--- src/rtl/avm_uart_responder_if.sv ---
// Avalon-MM slave bus bundle for the UART responder register window.
interface avm_uart_responder_if;
  logic [4:0]  avs_address;
  logic        avs_read;
  logic        avs_write;
  logic [31:0] avs_writedata;
  logic [31:0] avs_readdata;
  logic        avs_waitrequest;

  modport master (
    output avs_address, avs_read, avs_write, avs_writedata,
    input  avs_readdata, avs_waitrequest
  );

  modport slave (
    input  avs_address, avs_read, avs_write, avs_writedata,
    output avs_readdata, avs_waitrequest
  );
endinterface

--- src/rtl/avm_uart_responder.sv ---
// Avalon-MM responder exposing an RX/TX byte-FIFO pair behind a fixed-latency
// waitrequest handshake. Registers: 0 = RX data, 4 = TX data, 8 = STATUS
// (bit8 TOE sticky TX overrun, bit7 RX non-empty, bit6 TX not full).
// Optional build macro AVM_UART_LOOPBACK_EN routes the TX FIFO head straight
// into the RX FIFO and idles the external byte-stream ports.
module avm_uart_responder #(
  parameter int unsigned FIFO_DEPTH  = 16,
  parameter int unsigned WAIT_CYCLES = 1
) (
  input  logic                 avm_clk,
  input  logic                 avm_rst,
  avm_uart_responder_if.slave  avs,
  input  logic [7:0]           rx_byte_data,
  input  logic                 rx_byte_valid,
  output logic                 rx_byte_ready,
  output logic [7:0]           tx_byte_data,
  output logic                 tx_byte_valid,
  input  logic                 tx_byte_ready
);

  localparam int unsigned PTR_W = $clog2(FIFO_DEPTH);
  localparam int unsigned CNT_W = $clog2(FIFO_DEPTH) + 1;
  localparam int unsigned WC_W  = 4;

  localparam logic [4:0]       ADDR_RX  = 5'd0;
  localparam logic [4:0]       ADDR_TX  = 5'd4;
  localparam logic [4:0]       ADDR_ST  = 5'd8;
  localparam logic [CNT_W-1:0] CNT_FULL = CNT_W'(FIFO_DEPTH);
  localparam logic [WC_W-1:0]  WC_LAST  = WC_W'(WAIT_CYCLES - 1);

  typedef enum logic [1:0] {ST_IDLE, ST_STALL, ST_ACK} state_e;

  state_e            state_q, state_d;
  logic [WC_W-1:0]   wcnt_q, wcnt_d;
  logic              waitreq_q;
  logic              toe_q;

  logic [7:0]        rx_mem [FIFO_DEPTH];
  logic [PTR_W-1:0]  rx_wptr_q, rx_rptr_q;
  logic [CNT_W-1:0]  rx_cnt_q;
  logic [7:0]        tx_mem [FIFO_DEPTH];
  logic [PTR_W-1:0]  tx_wptr_q, tx_rptr_q;
  logic [CNT_W-1:0]  tx_cnt_q;

  logic              rx_empty, rx_full, tx_empty, tx_full;
  logic              rx_push, rx_pop, tx_push, tx_pop;
  logic [7:0]        rx_push_data, rx_head, tx_head;
  logic              ack, bus_rd, bus_wr, toe_set, toe_clr;
  logic [31:0]       rdata_c;
  logic              wdata_unused;

  assign rx_empty = (rx_cnt_q == '0);
  assign rx_full  = (rx_cnt_q == CNT_FULL);
  assign tx_empty = (tx_cnt_q == '0);
  assign tx_full  = (tx_cnt_q == CNT_FULL);
  assign rx_head  = rx_mem[rx_rptr_q];
  assign tx_head  = tx_mem[tx_rptr_q];

  // Only the low byte of write data carries payload.
  assign wdata_unused = ^avs.avs_writedata[31:8];

  // Bus FSM state, stall counter and registered waitrequest.
  always_ff @(posedge avm_clk or posedge avm_rst) begin
    if (avm_rst) begin
      state_q   <= ST_IDLE;
      wcnt_q    <= '0;
      waitreq_q <= 1'b1;
    end else begin
      state_q   <= state_d;
      wcnt_q    <= wcnt_d;
      waitreq_q <= (state_d != ST_ACK);
    end
  end

  // Next state: every request pays one idle cycle, WAIT_CYCLES stalls, then ACK.
  always_comb begin
    state_d = state_q;
    wcnt_d  = wcnt_q;
    case (state_q)
      ST_IDLE: begin
        if (avs.avs_read | avs.avs_write) begin
          state_d = ST_STALL;
          wcnt_d  = '0;
        end
      end
      ST_STALL: begin
        if (wcnt_q == WC_LAST) state_d = ST_ACK;
        else                   wcnt_d  = wcnt_q + WC_W'(1);
      end
      ST_ACK:  state_d = ST_IDLE;
      default: state_d = ST_IDLE;
    endcase
  end

  assign avs.avs_waitrequest = waitreq_q;

  // Completion-cycle decode; a simultaneous read and write is treated as a read.
  assign ack     = (state_q == ST_ACK);
  assign bus_rd  = ack & avs.avs_read;
  assign bus_wr  = ack & avs.avs_write & ~avs.avs_read;
  assign rx_pop  = bus_rd & (avs.avs_address == ADDR_RX) & ~rx_empty;
  assign tx_push = bus_wr & (avs.avs_address == ADDR_TX) & ~tx_full;
  assign toe_set = bus_wr & (avs.avs_address == ADDR_TX) & tx_full;
  assign toe_clr = bus_wr & (avs.avs_address == ADDR_ST);

  // Read data is driven only in the completion cycle, from start-of-cycle state.
  always_comb begin
    rdata_c = '0;
    if (bus_rd) begin
      case (avs.avs_address)
        ADDR_RX: if (!rx_empty) rdata_c = {24'h0, rx_head};
        ADDR_ST: rdata_c = {23'h0, toe_q, ~rx_empty, ~tx_full, 6'h0};
        default: rdata_c = '0;
      endcase
    end
  end

  assign avs.avs_readdata = rdata_c;

`ifdef AVM_UART_LOOPBACK_EN
  logic stream_unused;
  logic lb_move;
  assign stream_unused = ^{rx_byte_data, rx_byte_valid, tx_byte_ready};
  assign lb_move       = ~tx_empty & ~rx_full;
  assign rx_push       = lb_move;
  assign rx_push_data  = tx_head;
  assign tx_pop        = lb_move;
  assign rx_byte_ready = 1'b0;
  assign tx_byte_valid = 1'b0;
  assign tx_byte_data  = 8'h00;
`else
  assign rx_push       = rx_byte_valid & ~rx_full;
  assign rx_push_data  = rx_byte_data;
  assign tx_pop        = tx_byte_ready & ~tx_empty;
  assign rx_byte_ready = ~rx_full;
  assign tx_byte_valid = ~tx_empty;
  assign tx_byte_data  = tx_empty ? 8'h00 : tx_head;
`endif

  // Sticky TX overrun flag.
  always_ff @(posedge avm_clk or posedge avm_rst) begin
    if (avm_rst)      toe_q <= 1'b0;
    else if (toe_set) toe_q <= 1'b1;
    else if (toe_clr) toe_q <= 1'b0;
  end

  // RX FIFO pointers and occupancy.
  always_ff @(posedge avm_clk or posedge avm_rst) begin
    if (avm_rst) begin
      rx_wptr_q <= '0;
      rx_rptr_q <= '0;
      rx_cnt_q  <= '0;
    end else begin
      if (rx_push) rx_wptr_q <= rx_wptr_q + PTR_W'(1);
      if (rx_pop)  rx_rptr_q <= rx_rptr_q + PTR_W'(1);
      rx_cnt_q <= rx_cnt_q + CNT_W'(rx_push) - CNT_W'(rx_pop);
    end
  end

  // RX FIFO storage.
  always_ff @(posedge avm_clk) begin
    if (rx_push) rx_mem[rx_wptr_q] <= rx_push_data;
  end

  // TX FIFO pointers and occupancy.
  always_ff @(posedge avm_clk or posedge avm_rst) begin
    if (avm_rst) begin
      tx_wptr_q <= '0;
      tx_rptr_q <= '0;
      tx_cnt_q  <= '0;
    end else begin
      if (tx_push) tx_wptr_q <= tx_wptr_q + PTR_W'(1);
      if (tx_pop)  tx_rptr_q <= tx_rptr_q + PTR_W'(1);
      tx_cnt_q <= tx_cnt_q + CNT_W'(tx_push) - CNT_W'(tx_pop);
    end
  end

  // TX FIFO storage.
  always_ff @(posedge avm_clk) begin
    if (tx_push) tx_mem[tx_wptr_q] <= avs.avs_writedata[7:0];
  end

endmodule
--- src/flat_wrapper.sv ---
// flat-port wrapper written by rule: the top's interface ports become plain ports
module avm_uart_responder_flat 
#(
  parameter int unsigned FIFO_DEPTH  = 16,
  parameter int unsigned WAIT_CYCLES = 1
)
  (avm_clk, avm_rst, rx_byte_data, rx_byte_valid, rx_byte_ready, tx_byte_data, tx_byte_valid, tx_byte_ready, avs_avs_address, avs_avs_read, avs_avs_write, avs_avs_writedata, avs_avs_readdata, avs_avs_waitrequest);
  avm_uart_responder_if avs_i ();
  input  logic avm_clk;
  input  logic avm_rst;
  input  logic [7:0] rx_byte_data;
  input  logic rx_byte_valid;
  output logic rx_byte_ready;
  output logic [7:0] tx_byte_data;
  output logic tx_byte_valid;
  input  logic tx_byte_ready;
  input wire logic [$bits(avs_i.avs_address)-1:0] avs_avs_address;
  input wire logic [$bits(avs_i.avs_read)-1:0] avs_avs_read;
  input wire logic [$bits(avs_i.avs_write)-1:0] avs_avs_write;
  input wire logic [$bits(avs_i.avs_writedata)-1:0] avs_avs_writedata;
  output wire logic [$bits(avs_i.avs_readdata)-1:0] avs_avs_readdata;
  output wire logic [$bits(avs_i.avs_waitrequest)-1:0] avs_avs_waitrequest;
  assign avs_i.avs_address = avs_avs_address;
  assign avs_i.avs_read = avs_avs_read;
  assign avs_i.avs_write = avs_avs_write;
  assign avs_i.avs_writedata = avs_avs_writedata;
  assign avs_avs_readdata = avs_i.avs_readdata;
  assign avs_avs_waitrequest = avs_i.avs_waitrequest;
  avm_uart_responder #(.FIFO_DEPTH(FIFO_DEPTH), .WAIT_CYCLES(WAIT_CYCLES)) u_core (.avm_clk(avm_clk), .avm_rst(avm_rst), .avs(avs_i), .rx_byte_data(rx_byte_data), .rx_byte_valid(rx_byte_valid), .rx_byte_ready(rx_byte_ready), .tx_byte_data(tx_byte_data), .tx_byte_valid(tx_byte_valid), .tx_byte_ready(tx_byte_ready));
endmodule
--- config.mk ---
export PLATFORM = asap7
export DESIGN_NAME = avm_uart_responder_flat
export DESIGN_NICKNAME = d
export VERILOG_FILES = /design/src/rtl/avm_uart_responder_if.sv /design/src/rtl/avm_uart_responder.sv /design/src/flat_wrapper.sv
export SDC_FILE = /design/constraint.sdc
export NUM_CORES = 1
export LEC_CHECK = 0
export ABC_AREA = 1
export BUFFER_PORTS_ARGS = -buffer_cell BUFx4_ASAP7_75t_R
export CAP_MARGIN = 40
export CORE_ASPECT_RATIO = 1.75
export CORE_UTILIZATION = 25
export CORNER = TC
export DETAILED_ROUTE_END_ITERATION = 7
export SYNTH_ARGS = -nofsm -noshare
export SYNTH_HDL_FRONTEND = slang
export SYNTH_SLANG_ARGS = --single-unit
export TNS_END_PERCENT = 10
--- constraint.sdc ---
# times in ps, capacitances in fF
create_clock -name avm_clk -period 420 [get_ports avm_clk]
set_input_delay 63 -clock avm_clk [delete_from_list [all_inputs] [get_ports avm_clk]]
set_output_delay 63 -clock avm_clk [all_outputs]
set_load 0.5 [all_outputs]
--- asap7_excerpts/config.mk ---
# Some lines of asap7/config.mk
# A value set with ?= is a default, which the design's own settings replace.
export DONT_USE_CELLS          = *x1p*_ASAP7* *xp*_ASAP7*
export DONT_USE_CELLS          += SDF* ICG*
export IO_PLACER_H             ?= M4
export IO_PLACER_V             ?= M5
export PLACE_DENSITY ?= 0.60
export MIN_ROUTING_LAYER       ?= M2
export MIN_CLK_ROUTING_LAYER   ?= M4
export MAX_ROUTING_LAYER       ?= M7
--- asap7_excerpts/tech.lef ---
# Some lines of asap7/lef/asap7_tech_1x_201209.lef
LAYER M2
  TYPE ROUTING ;
  DIRECTION HORIZONTAL ;
  WIDTH 0.018 ;
  PITCH 0.045 0.036 ;
END M2
LAYER M3
  TYPE ROUTING ;
  DIRECTION VERTICAL ;
  PITCH 0.036 ;
  WIDTH 0.018 ;
END M3
LAYER M4
  TYPE ROUTING ;
  DIRECTION HORIZONTAL ;
  PITCH 0.048 ;
  WIDTH 0.024 ;
END M4
LAYER M5
  TYPE ROUTING ;
  DIRECTION VERTICAL ;
  PITCH 0.048 ;
  WIDTH 0.024 ;
END M5
LAYER M6
  TYPE ROUTING ;
  DIRECTION HORIZONTAL ;
  PITCH 0.064 ;
  WIDTH 0.032 ;
END M6
LAYER M7
  TYPE ROUTING ;
  DIRECTION VERTICAL ;
  PITCH 0.064 ;
  WIDTH 0.032 ;
  TYPE ROUTING ;
  DIRECTION VERTICAL ;
END M7
# Some lines of asap7/lef/asap7sc7p5t_28_R_1x_220121a.lef
SITE asap7sc7p5t
  CLASS CORE ;
  SIZE 0.054 BY 0.270 ;
END asap7sc7p5t
--- asap7_excerpts/setRC.tcl ---
# Some lines of asap7/setRC.tcl
# Resistance in kohm and capacitance in fF, per um of wire. Final timing uses extracted values instead.
set_layer_rc -layer M2 -resistance 4.62311E-02 -capacitance 1.84542E-01
set_layer_rc -layer M3 -resistance 3.63251E-02 -capacitance 1.53955E-01
set_layer_rc -layer M4 -resistance 2.03083E-02 -capacitance 1.89434E-01
set_layer_rc -layer M5 -resistance 1.93005E-02 -capacitance 1.71593E-01
set_layer_rc -layer M6 -resistance 1.18619E-02 -capacitance 1.76146E-01
set_layer_rc -layer M7 -resistance 1.25311E-02 -capacitance 1.47030E-01
set_wire_rc -signal -resistance 3.23151E-02 -capacitance 1.73323E-01
set_wire_rc -clock -resistance 5.13971E-02 -capacitance 1.44549E-01
--- asap7_excerpts/cells.lib ---
/* Parts of the Liberty data used for synthesis and timing (excerpt, values as in the source). It
   holds, for a selection of cell families, the type with the most instances after synthesis of the
   first run. Some cells of the worst setup path after synthesis of the first run are included. Some
   of that path's arcs have their delay table, with only the index points near the path's slews and
   loads. Where several tables fit an arc's edges, the slowest sets its delay; tables that set no
   delay on this path are left out. The other tables are samples, cut to their first index points.
   All files have the units and conditions of the first. Other cells, attributes and tables are
   omitted. */
/* asap7/lib/NLDM/asap7sc7p5t_AO_RVT_TT_nldm_211120.lib.gz */
library (asap7sc7p5t_AO_RVT_TT_nldm_211120) {
  delay_model : table_lookup;
  capacitive_load_unit (1,ff);
  leakage_power_unit : "1pW";
  time_unit : "1ps";
  voltage_unit : "1V";
  nom_temperature : 25;
  nom_voltage : 0.7;
  operating_conditions (PVT_0P7V_25C) {
    process : 1;
    temperature : 25;
    voltage : 0.7;
  }
  power_lut_template (power_template_7x7_x1) {
    variable_1 : input_transition_time;
    variable_2 : total_output_net_capacitance;
  }
  cell (AO21x1_ASAP7_75t_R) {
    area : 0.08748;
    leakage_power () {
      value : 121.333;
    }
    pin (Y) {
      direction : output;
      function : "(A1 * A2) + (B)";
      max_capacitance : 46.08;
      internal_power () {
        related_pin : "B";
        when : "(!A1 * !A2)";
        rise_power (power_template_7x7_x1) {
          index_1 ("5, 10");
          index_2 ("0.72, 1.44");
          values ( \
            "0.101072, 0.105126", \
            "0.096912, 0.100737" \
          );
        }
      }
    }
    pin (A1) {
      direction : input;
      capacitance : 0.556025;
    }
    pin (A2) {
      direction : input;
      capacitance : 0.57002;
    }
    pin (B) {
      direction : input;
      capacitance : 0.570737;
    }
  }
}
/* asap7/lib/NLDM/asap7sc7p5t_INVBUF_RVT_TT_nldm_220122.lib.gz */
library (asap7sc7p5t_INVBUF_RVT_TT_nldm_211120) {
  lu_table_template (delay_template_7x7_x1) {
    variable_1 : input_net_transition;
    variable_2 : total_output_net_capacitance;
  }
  cell (BUFx2_ASAP7_75t_R) {
    area : 0.0729;
    leakage_power () {
      value : 136.426;
    }
    pin (Y) {
      direction : output;
      function : "A";
      max_capacitance : 92.16;
    }
    pin (A) {
      direction : input;
      capacitance : 0.534279;
    }
  }
  cell (INVx1_ASAP7_75t_R) {
    area : 0.04374;
    leakage_power () {
      value : 51.1588;
    }
    pin (Y) {
      direction : output;
      function : "!A";
      max_capacitance : 46.08;
      timing () {
        related_pin : "A";
        timing_sense : negative_unate;
        timing_type : combinational;
        cell_fall (delay_template_7x7_x1) {
          index_1 ("40, 80");
          index_2 ("0.72, 1.44, 2.88");
          values ( \
            "13.269, 17.8226, 24.5832", \
            "17.3575, 23.7179, 33.1966" \
          );
        }
      }
    }
    pin (A) {
      direction : input;
      capacitance : 0.619928;
    }
  }
}
/* asap7/lib/NLDM/asap7sc7p5t_OA_RVT_TT_nldm_211120.lib.gz */
library (asap7sc7p5t_OA_RVT_TT_nldm_211120) {
  cell (OAI21x1_ASAP7_75t_R) {
    area : 0.11664;
    leakage_power () {
      value : 140.085;
    }
    pin (Y) {
      direction : output;
      function : "(!A1 * !A2) + (!B)";
      max_capacitance : 46.08;
    }
    pin (A1) {
      direction : input;
      capacitance : 1.1124;
    }
    pin (A2) {
      direction : input;
      capacitance : 0.952497;
    }
    pin (B) {
      direction : input;
      capacitance : 1.25069;
    }
  }
}
/* asap7/lib/NLDM/asap7sc7p5t_SEQ_RVT_TT_nldm_220123.lib */
library (asap7sc7p5t_SEQ_RVT_TT_nldm_220123) {
  power_lut_template (passive_power_template_7x1) {
    variable_1 : input_transition_time;
  }
  cell (DFFHQNx1_ASAP7_75t_R) {
    area : 0.2916;
    leakage_power () {
      value : 229.737;
    }
    pin (QN) {
      direction : output;
      function : "IQN";
      max_capacitance : 46.08;
    }
    pin (CLK) {
      direction : input;
      capacitance : 0.474736;
      internal_power () {
        when : "(!D * !QN)";
        fall_power (passive_power_template_7x1) {
          index_1 ("5, 10");
          values ( \
            "0.573837, 0.570405" \
          );
        }
      }
    }
    pin (D) {
      direction : input;
      capacitance : 0.558822;
    }
    ff (IQN,IQNN) {
      clocked_on : "CLK";
      next_state : "!D";
    }
  }
}
/* asap7/lib/NLDM/asap7sc7p5t_SIMPLE_RVT_TT_nldm_211120.lib.gz */
library (asap7sc7p5t_SIMPLE_RVT_TT_nldm_211120) {
  lu_table_template (delay_template_7x7_x1) {
    variable_1 : input_net_transition;
    variable_2 : total_output_net_capacitance;
  }
  cell (AND2x2_ASAP7_75t_R) {
    area : 0.08748;
    pin (Y) {
      direction : output;
      function : "(A * B)";
      max_capacitance : 92.16;
      timing () {
        related_pin : "B";
        timing_sense : positive_unate;
        timing_type : combinational;
        cell_fall (delay_template_7x7_x1) {
          index_1 ("20, 40, 80");
          index_2 ("1.44, 2.88");
          values ( \
            "24.3725, 27.4639", \
            "30.8326, 34.0313", \
            "39.9316, 43.3393" \
          );
        }
      }
    }
    pin (A) {
      direction : input;
      capacitance : 0.483326;
    }
    pin (B) {
      direction : input;
      capacitance : 0.526322;
    }
  }
  cell (FAx1_ASAP7_75t_R) {
    area : 0.20412;
    pin (CON) {
      direction : output;
      function : "(!A * !B) + (!A * !CI) + (!B * !CI)";
      max_capacitance : 46.08;
      timing () {
        related_pin : "B";
        timing_sense : negative_unate;
        timing_type : combinational;
        when : "(!A * CI)";
        cell_rise (delay_template_7x7_x1) {
          index_1 ("5, 10, 20, 40");
          index_2 ("0.72, 1.44, 2.88");
          values ( \
            "20.7294, 26.5292, 37.8687", \
            "22.0323, 27.8644, 39.2851", \
            "25.1712, 31.0582, 42.4856", \
            "31.3969, 37.3889, 48.8179" \
          );
        }
      }
    }
    pin (SN) {
      direction : output;
      function : "(A * B * !CI) + (A * !B * CI) + (!A * B * CI) + (!A * !B * !CI)";
      max_capacitance : 46.08;
    }
    pin (A) {
      direction : input;
      capacitance : 1.82696;
    }
    pin (B) {
      direction : input;
      capacitance : 1.99671;
    }
    pin (CI) {
      direction : input;
      capacitance : 1.49446;
    }
  }
  cell (NAND3x1_ASAP7_75t_R) {
    area : 0.16038;
    pin (Y) {
      direction : output;
      function : "(!A) + (!B) + (!C)";
      max_capacitance : 46.08;
      timing () {
        related_pin : "B";
        timing_sense : negative_unate;
        timing_type : combinational;
        cell_rise (delay_template_7x7_x1) {
          index_1 ("20, 40");
          index_2 ("2.88, 5.76, 11.52");
          values ( \
            "26.4551, 37.9972, 61.0096", \
            "33.9196, 45.5237, 68.3281" \
          );
        }
      }
    }
    pin (A) {
      direction : input;
      capacitance : 1.29358;
    }
    pin (B) {
      direction : input;
      capacitance : 1.26033;
    }
    pin (C) {
      direction : input;
      capacitance : 1.208;
    }
  }
  cell (NOR2x1_ASAP7_75t_R) {
    area : 0.08748;
    pin (Y) {
      direction : output;
      function : "(!A * !B)";
      max_capacitance : 46.08;
      timing () {
        related_pin : "A";
        timing_sense : negative_unate;
        timing_type : combinational;
        cell_fall (delay_template_7x7_x1) {
          index_1 ("20, 40");
          index_2 ("1.44, 2.88, 5.76");
          values ( \
            "16.4268, 21.2972, 30.6636", \
            "21.9899, 28.065, 37.7846" \
          );
        }
      }
    }
    pin (A) {
      direction : input;
      capacitance : 1.00136;
    }
    pin (B) {
      direction : input;
      capacitance : 1.01718;
    }
  }
}
## Cells and area after synthesis of the first run, for the excerpt's cell types

Cells by type:

| library cell | count | total area (µm²) |
|---|---|---|
| AO21x1 | 506 | 44.265 |
| OAI21x1 | 270 | 31.493 |
| DFFHQNx1 | 256 | 74.650 |
| BUFx2 | 111 | 8.092 |
| INVx1 | 67 | 2.931 |
| NOR2x1 | 23 | 2.012 |
| AND2x2 | 13 | 1.137 |
| NAND3x1 | 3 | 0.481 |
| FAx1 | 2 | 0.408 |
| other types (27) | 311 | 46.816 |
| total | 1562 | 212.285 |

## Cell delays on the worst setup path before layout of the first run

Ideal clock, no wire load.

- Kind: register to register
- Clock arrival at the launching flip-flop: 0.0 ps

Arc by arc:

| library cell | arc | transitions | input slew (ps) | fanout | output load (fF) | arc delay (ps) | arrival at the output (ps) |
|---|---|---|---|---|---|---|---|
| DFFASRHQNx1 | CLK->QN | rise->fall | 0.0 | 6 | 4.95 | 75.2 | 75.2 |
| INVx1 | A->Y | fall->rise | 51.3 | 3 | 1.43 | 22.7 | 97.8 |
| OR3x1 | A->Y | rise->rise | 26.0 | 2 | 2.08 | 24.6 | 122.5 |
| NOR2x1 | A->Y | rise->fall | 21.9 | 2 | 3.05 | 22.5 | 145.0 |
| NAND3x1 | B->Y | fall->rise | 27.7 | 3 | 3.43 | 31.5 | 176.5 |
| NAND2x1 | B->Y | rise->fall | 45.9 | 2 | 1.45 | 17.6 | 194.1 |
| AND2x2 | B->Y | fall->fall | 20.8 | 1 | 2.00 | 25.8 | 220.0 |
| FAx1 | B->CON | fall->rise | 13.2 | 3 | 2.01 | 33.4 | 253.3 |
| INVx1 | A->Y | rise->fall | 58.5 | 1 | 0.54 | 13.8 | 267.2 |
| AND3x1 | C->Y | fall->fall | 15.9 | 1 | 0.40 | 17.9 | 285.0 |
| AO32x1 | B2->Y | fall->fall | 6.5 | 1 | 0.92 | 30.1 | 315.1 |
| XOR2x2 | A->Y | fall->rise | 13.4 | 1 | 0.56 | 32.6 | 347.6 |

- Arrival time: 347.6 ps
- Data required time: 401.1 ps
- Slack: 53.5 ps

==> results of run 1 <==
power by group through the flow:
stage                     Sequential, W  Combinational, W  Clock, W
final                           0.00138           0.00162  0.000646
after global placement          0.00140           0.00154         0
after detailed placement        0.00140           0.00156         0
after global routing            0.00139           0.00169  0.000676
after floorplan                 0.00138           0.00138         0
after CTS                       0.00138           0.00162  0.000655
timing repair:
action,in CTS,in global routing
endpoints found under the hold margin,7,0
hold buffers,7,0
endpoints found under the setup margin,16,16
cloned,6,0
pin swaps,27,4
gates resized for setup,49,2
setup buffers,15,0
kinds of logic after synthesis:
logic type,Yosys count
flops,290
xor+xnor,26
fa+ha+maj,2
compound gates,881
simple gates,141
other cells,2
buf+inv,220
through the flow:
step	hold WS (ps)	power, W
6_report	4.61	0.00364
5_1_grt	1.19	0.00375
4_1_cts	1.84	0.00365
3_5_place_dp	51.0	0.00296
3_3_place_gp	51.2	0.00294
2_1_floorplan	49.4	0.00276
worst max-delay path: stages (launching register included):
cell and delay, ps:
DFFASRHQNx1 65, BUFx6f 26, BUFx6f 18, BUFx12f 18, AO21x1 26, AO21x1 25, AO21x1 22, AO21x1 23
AOI21x1 21, BUFx4f 23
cell type report:
cell class / count / share of cell area, %
multi-input combinational: 1050 / 46.8
sequential: 290 / 38.3
timing repair buffer: 110 / 5.54
tap: 284 / 3.62
clock buffer: 28 / 3.02
inverter: 69 / 1.39
tie: 57 / 1.09
clock inverter: 4 / 0.261
placed cells by master (no fill, tap or decap), drive strengths merged, types with 23 or more instances in the layout:
master	Yosys	routed
OAI21	270	270
DFFHQN	256	256
XOR2	25	25
INV	69	72
NOR2	24	24
AOI21	30	30
NAND2	69	69
TIELO	1	23
BUF	151	138
TIEHI	1	34
AO21	555	555
DFFASRHQN	34	34
flip-flops by register name (all words and copies together), names as in the netlist:
name	count
u_core.avs.avs_waitrequest	1
u_core.rx_cnt_q	5
u_core.rx_mem	128
u_core.rx_rptr_q	4
u_core.rx_wptr_q	4
u_core.state_q	2
u_core.toe_q	1
u_core.tx_cnt_q	5
u_core.tx_mem	128
u_core.tx_rptr_q	4
u_core.tx_wptr_q	4
u_core.wcnt_q	4
per-layer routing:
metal	vias to the layer above	GRT usage (%)	wire, µm
M7	-	0	0
M6	0	0	0
M5	0	1.15	128
M4	78	0.919	290
M3	568	15.2	2960
M2	8105	11.4	1610
M1	5412	-	-
final timing paths:
check | start | end | slack [ps] | cells past startpoint
max | u_core.rx_rptr_q[0] | avs_avs_readdata[4] | -10 | 9
min in group asynchronous | avm_rst | u_core.tx_rptr_q[3] | 11 | 3
max in group asynchronous | avm_rst | u_core.avs.avs_waitrequest | 352 | 3
min reg2reg | u_core.tx_mem[15][0] | u_core.tx_mem[15][0] | 51 | 1
min | avs_avs_writedata[7] | u_core.tx_mem[15][7] | 5 | 3
max reg2reg | u_core.tx_cnt_q[2] | u_core.tx_cnt_q[4] | 38 | 9
synth_stat cells, drive strengths merged, types with 4 or more instances:
library cell	count
BUF	151
INV	69
NOR2	24
OR3	10
DFFHQN	256
AO21	555
DFFASRHQN	34
OAI21	270
AND3	12
OA21	15
AO32	5
AND2	13
XOR2	25
OR2	4
AOI21	30
NAND2	69
==> results.md, run 1 <==
- Initial DRC count: ~230
- Leakage: about 200 nW
- Grt total ovfl: 0
- #FFs+latches synth: 290
- Main combinational cell family by area after synthesis: compound AO/OA/AOI/OAI gates
- Combinational Power Share: roughly 45%
- Yosys warnings: 1
- Routed wire length per instance: approximately 2.6 µm
- Share of cells above drive strength 1: a little under a fifth
- Syn Area/Cell: 0.136 µm²
- Synth area leader: DFFHQNx1
- Share of the synthesized area in the top cell type: between 30% and 40%
- Clock transition at path regs: 18 ps
- Area occupied by registers: roughly 90 µm²
- Switching share of power: ~36%
- XOR/XNOR share of the synthesized area: under 10%
- Post-route cell area: around 230 µm²
- Worst-Skew Late Latency: about 90 ps
- Worst path arrival time: ~370 ps
- HP Class: input pin to register
- CTS buffer count: 18
- Final setup viols: 14
- Full die area: 974 µm²
- Critical Path Source Type: register
- Adder-Cell Fraction of Synth Area: 0.192%
- RSZ-0062 raised after global routing: true
- Reg power frac: 37.8%
- HPWL Detailed: roughly 3.4 mm
- Worst-Margin Slew: about 240 ps
- DP Area: ~220 µm²
- Worst endpoint required time: between 300 and 400 ps
- Final wirelength: 5.00 mm
- Layout Nets: between 1.5k and 2k
- Top_reg_cell synth: DFFHQNx1
- Failing checks: negative setup slack
- Final Skew: ~9.4 ps
- Cell count after synthesis: approximately 1.6k
- # rows: roughly 140
- Crit path kind: register to output port
- DIE WIDTH: ~24 µm
- Multi-input logic area: between 100 and 150 µm²
- Root buf cell: BUFx8
- Min Tclk post-route: ~430 ps
- Sw Pwr: ~0.0013 W
- N_diodes: 0
- Worst setup margin: -10.0 ps
- Core area: between 800 and 900 µm²
- CTS tree: done
- Vias in the first global route: ~13k
- # IOs: 94
- Sequential cell area fraction in the yosys report: 41.2%
- Final Non-Filler Cells: roughly 1.9k
- Async S/R FF share, synth: 11.7%
- Slew Limit Fails: 0
- P_int: approximately 0.0023 W
- Cells after DPL: roughly 1.8k
- Die Ht: ~41 µm
- Post-detailed-route count of antenna-violating nets: 0
- Port buffer count: 46
- Place WS: around 36 ps
- Setup TNS: -79.3 ps
- Synthesized area: ~210 µm²
- Clk buf depth: 3
- Area delta synth->final: 7.72%
- Final hold viol count: 0
- Largest net degree at the start of global routing: 37
- Run status: complete, but fails checks
- Simple-gate area share of the yosys netlist: 7.10%
- Period utilisation layout: 102%
- Crit. End Element: output port
- Sinks on Clock Net: 290
- Post-synthesis compound-gate area fraction: 41.2%
- First-pass GRT wire length: roughly 7.5 mm
- Routability congestion estimate: between 0.5 and 0.6
- PwrDens: 15900 mW/mm²
- Pre-antenna DRT Iters: 4
- Via count: 14.2k
- DRC: 0
- Count of cell types in the netlist: 36
- Layout Utilization: a little over a quarter
- Gr usage total: under 10%
- Max Cap Viol: 0
- H-tree lvl count: 1
- Clock network fraction of design power: 17.7%
- Max Freq: about 2300 MHz
- Max VDD drop: ~0.0094 V
- Post-DR vias/cell: approximately 7.5
- Relative slew slack: a little over a quarter
- Area contributors post-synth: DFFHQNx1 (35%), AO21x1 (21%), OAI21x1 (15%), DFFASRHQNx1 (6.1%), BUFx2 (3.8%)
- Fillers: 3564
- Initial Util: 25.2%
- Max FO, Critical Path: 15
Power figures use the tool's default switching activity.
==> inputs of run 2 (changes only) <==
clock period = 500 ps   (was 420 ps; I/O delays follow)
==> results.md, run 2 (synthesis gave the netlist of run 1 again) <==
- Via count: roughly 14k
- Relative slew slack: approximately a quarter
- Crit. End Element: output port
- Largest delay contributor family on the critical path: compound AO/OA/AOI/OAI gates
- DIE WIDTH: between 20 and 25 µm
- Critical-path cell list: BUFx4 -> AO21x1 -> AO21x1 -> AO21x1 -> AO21x1 -> AOI21x1 -> BUFx4
- Clock network fraction of design power: 17.6%
- PwrDens: between 10000 and 15000 mW/mm²
- Crit path kind: register to output port
- Commonest non-fill, non-tap cell in the layout: AO21x1
- Leakage: 185 nW
- Initial DRC count: 341
- Largest net degree at the start of global routing: between 60 and 70
- Routed wire length per instance: 2.64 µm
- Max Freq: 2070 MHz
- Initial Util: ~25%
- Final setup viols: 0
- Area delta synth->final: 5.12%
- RSZ-0062 raised after global routing: false
- Worst Path Buf+Inv: 2
- Max VDD drop: between 0.005 and 0.006 V
- HPWL Detailed: 3.47 mm
- Final Skew: between 7 and 8 ps
- Max stage delay on crit path: between 60 and 70 ps
- P_int: 0.00191 W
- Max Cap Viol: 0
- Top cell by count, worst path: AO21x1
- Share of cells above drive strength 1: between 10% and 20%
- Post-route cell area: approximately 220 µm²
- Post-CTS setup buffer count: 0
- Layout Nets: between 1.5k and 2k
- Worst endpoint required time: 425 ps
- Post-DR vias/cell: between 7 and 8
- Worst path arrival time: slightly above 400 ps
- Vias in the first global route: 13.2k
- Hold Path Depth: 3
- Final Power: between 0.002 and 0.003 W
- Root buf cell: BUFx8
- First-pass GRT wire length: 7.35 mm
- Min Tclk post-route: roughly 480 ps
- Core area: 843 µm²
- Switching share of power: between 30 and 40%
- Full die area: just under 0.001 mm²
- R2R Setup Slk: roughly 100 ps
- Routability congestion estimate: between 0.5 and 0.6
- Final hold viol count: 0
- # rows: roughly 140
- Clock transition at path regs: roughly 19 ps
- Slowest CP cell: DFFASRHQNx1
- Reg2Reg Launch Point: u_core.tx_cnt_q[1]
- Clk buf depth: 3
- Critical Path Source Type: register
- DP Area: about 220 µm²
- Post-detailed-route count of antenna-violating nets: 0
- HP Class: input pin to register
- Port buffer count: between 40 and 50
- Run status: complete, no violations
- RR Endpoint: u_core.tx_mem[4][6]
- Slew Limit Fails: 0
- DRC: 0
- Gr usage total: roughly 5.9%
- CTS buffer count: 17
- Combinational Power Share: 43.2%
- Reg power frac: roughly two fifths
- Setup TNS: 0 ps
- Sinks on Clock Net: 290
- Most frequent cells in the layout: AO21x1 (506), OAI21x1 (270), DFFHQNx1 (256)
- Worst-Margin Slew: 243 ps
- Cells on worst reg2reg path: 7
- H-tree lvl count: 1
- Pre-antenna DRT Iters: 4
- Grt total ovfl: 0
- CTS tree: done
- Fillers: 3545
- Worst-Skew Late Latency: 87 ps
- Sw Pwr: about 0.0011 W
- Period utilisation layout: a little over nine tenths
- Die Ht: a little over 40 µm
- Max FO, Critical Path: 64
- Hold Crit Start: avs_avs_writedata[6]
- N_diodes: 0
- Worst Hold Endpoint: u_core.tx_mem[15][6]
- # IOs: between 90 and 100
- Final wirelength: 4.91 mm
- Leading registers by flop count: u_core.rx_mem: 128 flops, u_core.tx_mem: 128 flops
-- run 2: cell count changes in the layout (fill, tap and decap cells not counted), moves of 2 or more --
cell and delta:
BUFx10 +2, BUFx12f -5, BUFx16f -3, BUFx2 -9, BUFx3 -3, BUFx4 +11
BUFx4f -16, BUFx6f -9
-- run 2: routing by layer --
layer	wire length [µm]	part of all wire [%]	GRT usage, %	vias to the layer above
M7	0	0	0	-
M6	0	0	0	0
M5	133	2.7	1.30	0
M4	283	5.8	0.793	74
M3	2880	59	14.6	566
M2	1610	33	11.3	8014
M1	-	-	-	5347
-- run 2: how the worst max path moves through the flow --
stage	to	from	cells after the start	slack, ps
floorplan	u_core.rx_cnt_q[4]	u_core.state_q[0]	11	133
global route	tx_byte_data[1]	u_core.tx_rptr_q[0]	7	6
finish	tx_byte_data[5]	u_core.tx_rptr_q[0]	7	16
CTS	avs_avs_readdata[7]	u_core.rx_rptr_q[1]	9	21
detailed placement	u_core.rx_cnt_q[4]	avs_avs_read	12	106
global placement	u_core.rx_cnt_q[4]	avs_avs_read	12	101
-- run 2: final cells by class --
type                            count  area, µm²  area share, %
Tap cell                          284       8.28           3.71
Clock inverter                      4      0.350          0.157
Clock buffer                       24       6.46           2.89
Inverter                           69       3.11           1.39
Timing Repair Buffer               80       7.92           3.55
Sequential cell                   290       87.5           39.2
Tie cell                           57       2.49           1.12
Multi-Input combinational cell   1050        107           48.0
-- run 2: timing repair --
| item | 4_1_cts | 5_1_grt |
|---|---|---|
| hold buffers | 0 | 0 |
| gates resized for setup | 0 | 1 |
| setup endpoints to repair | 0 | 1 |
-- run 2: power by group through the flow --
| stage | clock network [W] | logic (W) | registers, W |
|---|---|---|---|
| 2_1_floorplan | 0 | 0.00116 | 0.00116 |
| 3_3_place_gp | 0 | 0.00127 | 0.00118 |
| 3_5_place_dp | 0 | 0.00129 | 0.00119 |
| 4_1_cts | 0.000528 | 0.00129 | 0.00117 |
| 5_1_grt | 0.000546 | 0.00134 | 0.00117 |
| 6_report | 0.000522 | 0.00128 | 0.00116 |
-- run 2: tightest hold or removal path, stage by stage --
cell and delay [ps]:
BUFx4 23, NAND2x1 13, OAI21x1 8
-- run 2: through the flow --
| stage | hold WS (ps) | setup slack [ps] | instances | utilization (%) |
|---|---|---|---|---|
| after global routing | 13.2 | 5.51 | 1858 | 26.5 |
| after floorplan | 49.4 | 133 | 1617 | - |
| after global placement | 51.2 | 101 | 1830 | 25.7 |
| after detailed placement | 51.2 | 106 | 1830 | 25.7 |
| final | 17.2 | 16.5 | 1858 | 26.5 |
| after CTS | 12.8 | 21.2 | 1858 | 26.5 |
